File: config.mk
export PLATFORM = asap7
export DESIGN_NAME = base2_log
export DESIGN_NICKNAME = d
export VERILOG_FILES = /design/src/rtl/base2_log_pkg.sv /design/src/rtl/base2_log.sv
export SDC_FILE = /design/constraint.sdc
export NUM_CORES = 1
export LEC_CHECK = 0
export BUFFER_PORTS_ARGS = -buffer_cell BUFx2_ASAP7_75t_R
export CAP_MARGIN = 20
export CORE_ASPECT_RATIO = 1.25
export CORE_MARGIN = 2.5
export CORE_UTILIZATION = 45
export CORNER = TC
export CTS_CLUSTER_DIAMETER = 50
export CTS_CLUSTER_SIZE = 16
export DETAILED_ROUTE_END_ITERATION = 8
export GPL_TIMING_DRIVEN = 0
export PLACE_DENSITY = 0.78
export SYNTH_ARGS = -nofsm -noshare
export SYNTH_HDL_FRONTEND = slang
export SYNTH_SLANG_ARGS = --single-unit
File: constraint.sdc
# times in ps, capacitances in fF
create_clock -name clk -period 480 [get_ports clk]
set_clock_uncertainty 5 [all_clocks]
set_input_delay 96 -clock clk [delete_from_list [all_inputs] [get_ports clk]]
set_output_delay 96 -clock clk [all_outputs]
set_load 2 [all_outputs]
File: src/rtl/base2_log_pkg.sv
// Shared MFCC constants: default filter-bank energy width and the helper that
// derives the width of a floor(log2) result from an operand width.
package base2_log_pkg;

    localparam int ENERGY_W = 32;

    // Number of bits needed to hold a bit index 0..w-1 (at least 1).
    function automatic int log_width(input int w);
        if (w < 2) begin
            return 1;
        end else begin
            return $clog2(w);
        end
    endfunction

endpackage

File: src/rtl/base2_log.sv
// Integer floor(log2) of an unsigned energy word: combinational result for the
// mel FSM plus a one-cycle registered copy qualified by valid_i.
module base2_log
    import base2_log_pkg::*;
#(
    parameter int WIDTH = ENERGY_W,
    parameter int LOG_W = log_width(WIDTH)
) (
    input  logic             clk,
    input  logic             rst_n,
    input  logic [WIDTH-1:0] number_i,
    input  logic             valid_i,
    output logic [LOG_W-1:0] log_o,
    output logic             zero_o,
    output logic [LOG_W-1:0] log_q,
    output logic             zero_q,
    output logic             valid_o
);

    // Binary search over halves: each level decides one result bit, MSB first,
    // and narrows the window to the half that holds the leading one.
    function automatic logic [LOG_W-1:0] msb_index(input logic [WIDTH-1:0] value);
        logic [WIDTH-1:0] window;
        logic [LOG_W-1:0] idx;
        window = value;
        idx    = '0;
        for (int s = LOG_W - 1; s >= 0; s--) begin
            if ((window >> (1 << s)) != '0) begin
                idx[s] = 1'b1;
                window = window >> (1 << s);
            end else begin
                idx[s] = 1'b0;
            end
        end
        return idx;
    endfunction

    logic [LOG_W-1:0] log_s;
    logic             zero_s;
    logic [LOG_W-1:0] log_d;
    logic             zero_d;
    logic             valid_d;

    // Combinational encoder; independent of clock and reset.
    always_comb begin
        log_s  = msb_index(number_i);
        zero_s = (number_i == '0);
    end

    assign log_o  = log_s;
    assign zero_o = zero_s;

    // Next state of the registered path: capture on valid, hold otherwise.
    always_comb begin
        log_d   = log_q;
        zero_d  = zero_q;
        valid_d = valid_i;
        if (valid_i) begin
            log_d  = log_s;
            zero_d = zero_s;
        end else begin
            log_d  = log_q;
            zero_d = zero_q;
        end
    end

    // Output registers; reset value describes an empty (zero) operand.
    always_ff @(posedge clk or negedge rst_n) begin
        if (!rst_n) begin
            log_q   <= '0;
            zero_q  <= 1'b1;
            valid_o <= 1'b0;
        end else begin
            log_q   <= log_d;
            zero_q  <= zero_d;
            valid_o <= valid_d;
        end
    end

endmodule

==> results.tsv, run 1 <==
metric	value	unit
clk sink count	7	
drt wl/cell	1.84	um
Area growth, synth to finish	55.6	%
Hold Buf Count CTS	0	
router iterations before antenna repair	2	
HP Class	in -> async	
total track usage	4.05	%
Syn. warnings	1	
maximum fanout along the worst path	8	
via density per instance	5.59	
VDD IR max	1270	uV
status	complete, no violations	
synthesized area	10.8	um2
Net Sw Power	0.0148	mW
Seq/Total Area, Yosys	24.5	%
final net count	182	
crit path cell chain	BUFx2, OR4x2, NOR3x2, BUFx6f, AO31x2, OR4x1, AOI21x1, AO221x2, OR2x2, BUFx6f	
sw frac	31.2	%
Post-Place Cell Area	15.6	um2
ys flop type	DFFASRHQNx1	
crit path kind	in -> out	
DP Worst Slack	-13.4	ps
max-slew violations	0	
most frequent CP cell	BUFx6f	
I/O Buffers	47	
# rows	19	
CTS buffer count	3	
CORE AREA	22.2	um2
die width	9.39	um
simple-gate share of the synthesized area	33.6	%
Vias	1029	
final hold violation count	0	
synth top area cells	DFFASRHQNx1 (24%), NOR3x2 (8.1%), OR4x1 (7.5%)	
largest net degree at the start of global routing	11	
Filler cells	127	
P per Cell Area	2810	nW/um2
I/O pin cnt	48	
Max Cap Viol	0	
share of cells above drive strength 1	60.3	%
top-area cell type share of the netlist area	24.5	%
H-tree depth	1	
antenna violation net count after detailed routing	0	
Tmin final	472	ps
first-pass GRT wire length	499	um
vias in the first global route	1052	
RSZ-0062 raised after global routing	true	
Mapped Cells	80	
post-route cell area	16.9	um2
clock-pin slew on the worst setup and hold paths	14	ps
Multi-input gate area	7.45	um2
RePlAce Congestion	0.518	
total gr overflow	0	
Tcrit/Tclk final	98.2	%
Initial Util	48.9	%
DR iter-0 viols	40	
slowest stage delay, CP	52	ps
Critical-path top delay cell	OR4x2	
Synth async-reset ratio	100	%
clk root buf	BUFx2	
post-synthesis register bit count	7	
Netlist cell types	25	
Critical Path AT	371	ps
post-DP HPWL	308	um
Vert. Die Dim	10.5	um
main combinational cell family by area after synthesis	compound AO/OA/AOI/OAI gates	
CTS tree	done	
area leader, netlist	DFFASRHQNx1	
post-route setup slack	8.46	ps
register share of total power	32.1	%
XOR/XNOR Fraction of Synth Area	0	%
post-synthesis compound-gate area fraction	35.1	%
Worst-Skew Late Latency	37	ps
Worst Max-Slew Pin Slew	56.4	ps
Hold Worst Slack	48.3	ps
Setup TNS Final	0	ps
Die ar.	98.4	um2
share of power burned in the clock network	30.8	%
n_diodes	0	
Worst Setup Start Kind	input pin	
Max clock buf depth	2	
Crit path required time	379	ps
Critical Path Sink Type	primary output	
achievable frequency	2120	MHz
Comb pwr share	37.1	%
P_leak	13.3	nW
WL final	338	um
Pint	0.0325	mW
Mapped Avg Cell Area	0.135	um2
Slew HR	82.4	%
Tot Pwr	0.0473	mW
Adder-Cell Fraction of Synth Area	0	%
Worst R2R Path Depth	2	
# DRC	0	
sequential standard cell area	2.65	um2
# setup viols final	0	
most frequent cells after synthesis	INVx1 (14), OR4x1 (8), DFFASRHQNx1 (7)	
most frequent cell after synthesis	INVx1	
kinds of logic (layout without fill, tap and decap cells):
group | after synthesis | after routing
and+or+nand+nor | 31 | 31
buffers and inverters | 15 | 75
other | 1 | 7
DFF | 7 | 7
AOI/OAI and AO/OA | 26 | 26
area by class of cell:
type | instances | share of cell area (%)
Tie cell | 7 | 1.82
Clock buffer | 4 | 1.73
Sequential cell | 7 | 15.7
Timing Repair Buffer | 56 | 25.9
Inverter | 14 | 3.63
Multi-Input combinational cell | 57 | 44.2
Buffer | 1 | 0.433
Tap cell | 38 | 6.57
critical path, delay by kind of cell:
family	cells	cell delay [ps]
AND/OR/NAND/NOR	4	126
buffers and inverters	3	61
AO/OA/AOI/OAI	3	84
state kept, by name (all words and copies together) (netlist names):
register,cells
log_q,5
valid_o,1
zero_q,1
per-layer routing:
layer	track usage, %	routed length, um
M2	6.26	104
M3	6.98	139
M4	3.87	57
M5	3.25	37
M6	0	0
M7	0	0
power by group through the flow:
stage                     registers (mW)  clock network, mW  logic (mW)
after floorplan                   0.0154                  0     0.00785
after detailed placement          0.0155                  0      0.0163
after global placement            0.0155                  0      0.0162
final                             0.0152             0.0146      0.0176
after global routing              0.0152             0.0154      0.0184
after CTS                         0.0152             0.0145      0.0165
path summary, 6_finish.rpt:
kind | startpoint | to | slack [ps]
worst max-delay path | number_i[29] | log_o[0] | 8
worst min-delay path | rst_n | log_q[3] | 48
worst max register to register | log_q[1] | log_q[1] | 346
worst min register to register | zero_q | zero_q | 65
max in group asynchronous | rst_n | zero_q | 394
min in group clk | valid_i | valid_o | 56
per-stage QoR:
step	utilization, %	instances
floorplan	-	86
CTS	73.0	178
detailed placement	70.5	171
global placement	70.5	171
global route	76.1	184
finish	76.1	184
what timing repair did:
action | 4_1_cts | 5_1_grt
setup buffers | 3 | 6
resized for setup | 0 | 4
setup endpoints to repair | 2 | 2
pin swaps | 3 | 10
cells in the final DEF (no fill, tap or decap), drive strengths merged, types with 4 or more instances in the layout:
cell type and n:
OR4 10, DFFASRHQN 7, BUF 61, AO21 6, AO221 5, INV 14, TIEHI 7, OR2 5
NAND2 4
Note: power is estimated with default switching activity, not from simulation.
==> run 2, diff against run 1 <==
- ABC_AREA: not set -> 1
- CORE_UTILIZATION: 45 -> 48
- PLACE_DENSITY: 0.78 -> 0.79
==> run 2 against run 1 <==
The flow now finishes with violations (negative setup slack). Synthesized cell count rose by 59%. Die area increased by 8.5%. Hold slack got worse by 0.69 ps. Register-to-register slack gained 9 ps. Total power grew 35%. Synthesized area is 25% higher. Sequential share of layout area down 4.0 points. Final area increased by 34%. Clock power barely moved. Worst setup slack lost 13 ps. Non-clock buffer count increased by 5. First-iteration DRC count is 73% lower. Critical path type unchanged. Largest cell class unchanged. Largest power group unchanged.
==> results.tsv, run 2 <==
metric	value	unit
Synth async-reset ratio	100	%
Area growth, synth to finish	66.5	%
Largest register FFs	5	
post-synthesis register bit count	7	
HP Class	in -> async	
die width	9.76	um
total gr overflow	0	
synthesized area	13.6	um2
Slew HR	85.6	%
top-area cell type share of the netlist area	19.5	%
I/O pin cnt	48	
CTS tree	done	
largest net degree at the start of global routing	11	
Die ar.	107	um2
n_diodes	0	
most frequent cell after synthesis	INVx1	
Crit path required time	379	ps
Critical Path AT	383	ps
Netlist cell types	19	
router iterations before antenna repair	2	
clk sink count	7	
H-tree depth	1	
Tcrit/Tclk final	101	%
vias in the first global route	1347	
register share of total power	24.7	%
WL final	425	um
Critical Path Sink Type	primary output	
CORE AREA	26.6	um2
crit path kind	in -> out	
sw frac	35.4	%
# DRC	0	
total track usage	4.73	%
status	finished with violations	
Seq/Total Area, Yosys	19.5	%
post-DP HPWL	342	um
I/O Buffers	47	
P per Cell Area	2820	nW/um2
area leader, netlist	DFFASRHQNx1	
Final Core Density	84.8	%
final hold violation count	0	
drt wl/cell	1.77	um
clock-pin slew on the worst setup and hold paths	15	ps
P_leak	19.0	nW
# rows	21	
Initial Util	51.0	%
Max Cap Viol	0	
Comb pwr share	52.2	%
Net Sw Power	0.0225	mW
RePlAce Congestion	0.508	
Vias	1275	
most frequent cells in the layout	BUFx2 (34), INVx1 (28), NOR2x2 (14), AO21x1 (14), BUFx3 (13)	
RSZ-0062 raised after global routing	true	
most common cell after layout, fill and taps aside	BUFx2	
maximum fanout along the worst path	6	
via density per instance	5.31	
antenna violation net count after detailed routing	0	
max-slew violations	0	
Worst Max-Slew Pin Slew	46.1	ps
Mapped Cells	127	
Tot Pwr	0.0637	mW
most frequent cells after synthesis	INVx1 (30), NOR2x1 (17), AO21x1 (14)	
DR iter-0 viols	11	
Tmin final	484	ps
Pint	0.0411	mW
synth top area cells	DFFASRHQNx1 (20%), NOR2x1 (11%), AOI21x1 (10%)	
Top reg by flops	log_q	
failing checks	negative setup slack	
Vert. Die Dim	10.9	um
share of cells above drive strength 1	48.5	%
Worst-Skew Late Latency	37	ps
ys flop type	DFFASRHQNx1	
Mapped Avg Cell Area	0.107	um2
first-pass GRT wire length	645	um
Max clock buf depth	2	
Syn. warnings	1	
final net count	234	
share of power burned in the clock network	23.1	%
Worst Setup Start Kind	input pin	
post-route setup slack	-4.28	ps
CTS buffer count	3	
achievable frequency	2060	MHz
clk root buf	BUFx2	
# setup viols final	1	
Largest regs	log_q x5, valid_o x1, zero_q x1	
VDD IR max	1550	uV
run 2: changes by cell type in the layout (fill, tap and decap cells not counted), moves of 10 or more:
cell	change
NOR2x1	+12
AOI21x1	+10
NOR2x2	+14
BUFx2	-16
OAI21x1	+11
INVx1	+14
run 2: final timing paths:
check | start | endpoint | slack [ps] | depth (start not counted)
max | number_i[28] | log_o[1] | -4 | 16
min | rst_n | log_q[4] | 48 | 1
max reg2reg | log_q[1] | log_q[1] | 355 | 3
min reg2reg | log_q[0] | log_q[0] | 63 | 3
max in group asynchronous | rst_n | zero_q | 395 | 1
min in group clk | valid_i | valid_o | 60 | 1
run 2: power by group through the flow:
| stage | clock network, mW | registers (mW) | logic [mW] |
|---|---|---|---|
| after floorplan | 0 | 0.0159 | 0.0147 |
| after global placement | 0 | 0.0160 | 0.0242 |
| after detailed placement | 0 | 0.0160 | 0.0245 |
| after CTS | 0.0144 | 0.0157 | 0.0307 |
| after global routing | 0.0154 | 0.0158 | 0.0347 |
| final | 0.0147 | 0.0157 | 0.0333 |
run 2: kinds of logic after synthesis:
kind of cell           after synthesis  share of synthesized area [%]
AND/OR/NAND/NOR                     49                           39.4
AO/OA/AOI/OAI                       37                           28.8
buffers and inverters               33                           11.9
flip-flops                           7                           19.5
other                                1                          0.322
run 2: per-layer routing:
| metal | track usage (%) | routed length, um |
|---|---|---|
| M7 | 0 | 0 |
| M4 | 4.15 | 61 |
| M6 | 0 | 0 |
| M5 | 3.49 | 39 |
| M2 | 6.91 | 119 |
| M3 | 8.99 | 204 |
run 2: critical path, cell delays in order:
cell	delay, ps
BUFx6f	14
NOR2x2	11
NAND2x2	11
NOR2x2	20
NAND2x2	20
OAI21x1	23
NOR2x1	16
NAND2x1	20
NOR2x2	23
AOI21x1	25
NAND2x1	15
NOR2x1	19
AOI21x1	15
AND2x2	26
INVx2	9
BUFx6f	16
run 2: cell type report:
class,instances,area [um2]
buffer,2,0.248
clock buffer,4,0.292
fill,120,4.04
inverter,31,1.40
multi-input combinational,87,9.81
sequential,7,2.65
tap,42,1.22
tie,7,0.306
timing repair buffer,60,6.66
run 2: stage by stage:
step	instances	area [um2]	hold slack [ps]	TNS [ps]	worst slack [ps]
2_1_floorplan	133	13.8	64.3	0	19.6
3_3_place_gp	222	18.5	63.3	-54.3	-28.4
3_5_place_dp	222	18.5	63.3	-69.1	-37.5
4_1_cts	237	21.6	48.5	-5.64	-4.65
5_1_grt	240	22.6	46.2	-26.9	-14.9
6_report	240	22.6	47.6	-4.28	-4.28
run 2: timing repair:
item / 4_1_cts / 5_1_grt
cloned: 1 / 0
setup buffers: 10 / 3
resized for setup: 57 / 11
pin swaps: 27 / 22
hold buffers: 0 / 0
endpoints found under the setup margin: 2 / 2
==> run 3, diff against run 2 <==
- CELL_PAD_IN_SITES_DETAIL_PLACEMENT: not set -> 0
- CELL_PAD_IN_SITES_GLOBAL_PLACEMENT: not set -> 1
- CORE_UTILIZATION: 48 -> 35
- PLACE_DENSITY: 0.79 -> 0.8
==> run 3 against run 2 <==
The run now ends clean. Final area is 0.19% lower. First-iteration DRC count is 27% higher. Cell count is 3.8% higher. Count of clock-buffer cells in the layout stayed put. Global-route usage is 0.98 points lower. Routed wire length is 11% lower. Fmax is 1.3% higher. Sequential cell count stayed put. Total power is 3.0% lower. Largest power group unchanged. Highest routed layer unchanged.
==> results.tsv, run 3 (synthesis results as in run 2) <==
metric	value	unit
status	complete, no violations	
Tcrit/Tclk final	99.6	%
Max clock buf depth	2	
Multi-input gate area	9.75	um2
# rows	25	
post-route cell area	22.6	um2
DP Worst Slack	-34.4	ps
FF-to-FF setup slack	358	ps
Setup TNS Final	0	ps
M4 WL	68	um
CORE AREA	37.2	um2
Critical Path Sink Type	primary output	
final net count	235	
most common cell after layout, fill and taps aside	BUFx2	
HP Class	in -> async	
drt wl/cell	1.51	um
I/O Buffers	47	
M3 WL	165	um
Die ar.	126	um2
Tot Pwr	0.0617	mW
vias in the first global route	1308	
most frequent cells in the layout	BUFx2 (34), INVx1 (29), BUFx3 (15)	
# DRC	0	
clock-pin slew on the worst setup and hold paths	14	ps
Worst Max-Slew Pin Slew	45.9	ps
Max Cap Viol	0	
H-tree depth	1	
uppermost routed layer	M5	
first-pass GRT wire length	605	um
Worst R2R Path Depth	3	
total track usage	3.76	%
Vert. Die Dim	12.0	um
wl on M2	119	um
clk root buf	BUFx2	
Crit path required time	379	ps
Critical Path AT	377	ps
clk sink count	7	
share of cells above drive strength 1	48.2	%
Post-Place Cell Area	18.7	um2
router iterations before antenna repair	2	
Filler cells	230	
P per Cell Area	2740	nW/um2
RSZ-0062 raised after global routing	true	
DR iter-0 viols	14	
largest net degree at the start of global routing	11	
Worst Setup Start Kind	input pin	
achievable frequency	2090	MHz
Top reg by flops	log_q	
die width	10.6	um
Vias	1196	
CTS tree	done	
Area growth, synth to finish	66.2	%
r2r startpoint	log_q[1]	
post-DP HPWL	339	um
post-route setup slack	1.77	ps
Slew HR	85.7	%
Worst-Skew Late Latency	36	ps
sequential standard cell area	2.65	um2
VDD IR max	1380	uV
I/O pin cnt	48	
crit path kind	in -> out	
maximum fanout along the worst path	6	
WL final	377	um
CTS buffer count	3	
max-slew violations	0	
n_diodes	0	
P_leak	18.6	nW
Largest regs	log_q x5, valid_o x1, zero_q x1	
via density per instance	4.80	
total gr overflow	0	
Initial Util	36.5	%
reg2reg end	log_q[1]	
antenna violation net count after detailed routing	0	
final hold violation count	0	
Largest register FFs	5	
RePlAce Congestion	0.480	
Hold Buf Count CTS	0	
Tmin final	478	ps
# setup viols final	0	
[run 3: cell count changes in the layout (fill, tap and decap cells not counted)]
cell	before	now
INVx2	3	2
BUFx3	13	15
AND2x4	2	1
AND2x2	2	3
BUFx6f	10	11
INVx1	28	29
BUFx12f	7	5
[run 3: final cells by class]
type / count / area share [%]
plain buffers: 2 / 1.10
tie cells: 7 / 1.36
flip-flops and latches: 7 / 11.8
repair buffers: 61 / 28.6
clock buffers: 4 / 1.29
well taps: 50 / 6.46
inverters: 31 / 6.14
multi-input cells: 87 / 43.2
[run 3: how the worst max path moves through the flow]
stage,depth (start not counted),endpoint,start
after floorplan,14,log_o[1],number_i[28]
after global placement,16,log_o[1],number_i[28]
after detailed placement,16,log_o[1],number_i[28]
after CTS,16,log_o[1],number_i[23]
after global routing,16,log_o[1],number_i[17]
final,16,log_o[1],number_i[20]
[run 3: per-stage QoR]
step | util, % | hold WS (ps) | std cells
floorplan | - | 64.3 | 133
global placement | 50.4 | 62.9 | 230
detailed placement | 50.4 | 63.7 | 230
CTS | 60.2 | 49.0 | 247
global route | 60.7 | 47.9 | 249
finish | 60.7 | 49.4 | 249
[run 3: timing repair]
item	CTS	global route
setup endpoints to repair	2	2
gates resized for setup	62	1
gates cloned	1	0
setup buffers	12	2
pin swaps	28	18
[run 3: power by group]
| group | leakage, nW | switching [mW] | internal (mW) |
|---|---|---|---|
| Combinational | 17.1 | 0.0151 | 0.0167 |
| Sequential | 1.28 | 0.000545 | 0.0151 |
| Clock | 0.273 | 0.00581 | 0.00836 |
[run 3: critical path: stages]
cell	delay [ps]
BUFx4f	15
NOR2x2	10
NAND2x2	14
NOR2x2	17
NAND2x2	26
OAI21x1	18
NOR2x1	16
NAND2x1	15
NOR2x2	22
AOI21x1	20
NAND2x1	19
NOR2x1	17
AOI21x1	19
AND2x2	25
INVx1	8
BUFx3	19
[run 3: metal layers]
| metal | vias to the layer above | global-route usage (%) |
|---|---|---|
| M2 | 586 | 5.98 |
| M5 | 0 | 1.34 |
| M1 | 531 | - |
| M3 | 62 | 7.37 |
| M6 | 0 | 0 |
| M4 | 17 | 3.79 |
| M7 | - | 0 |
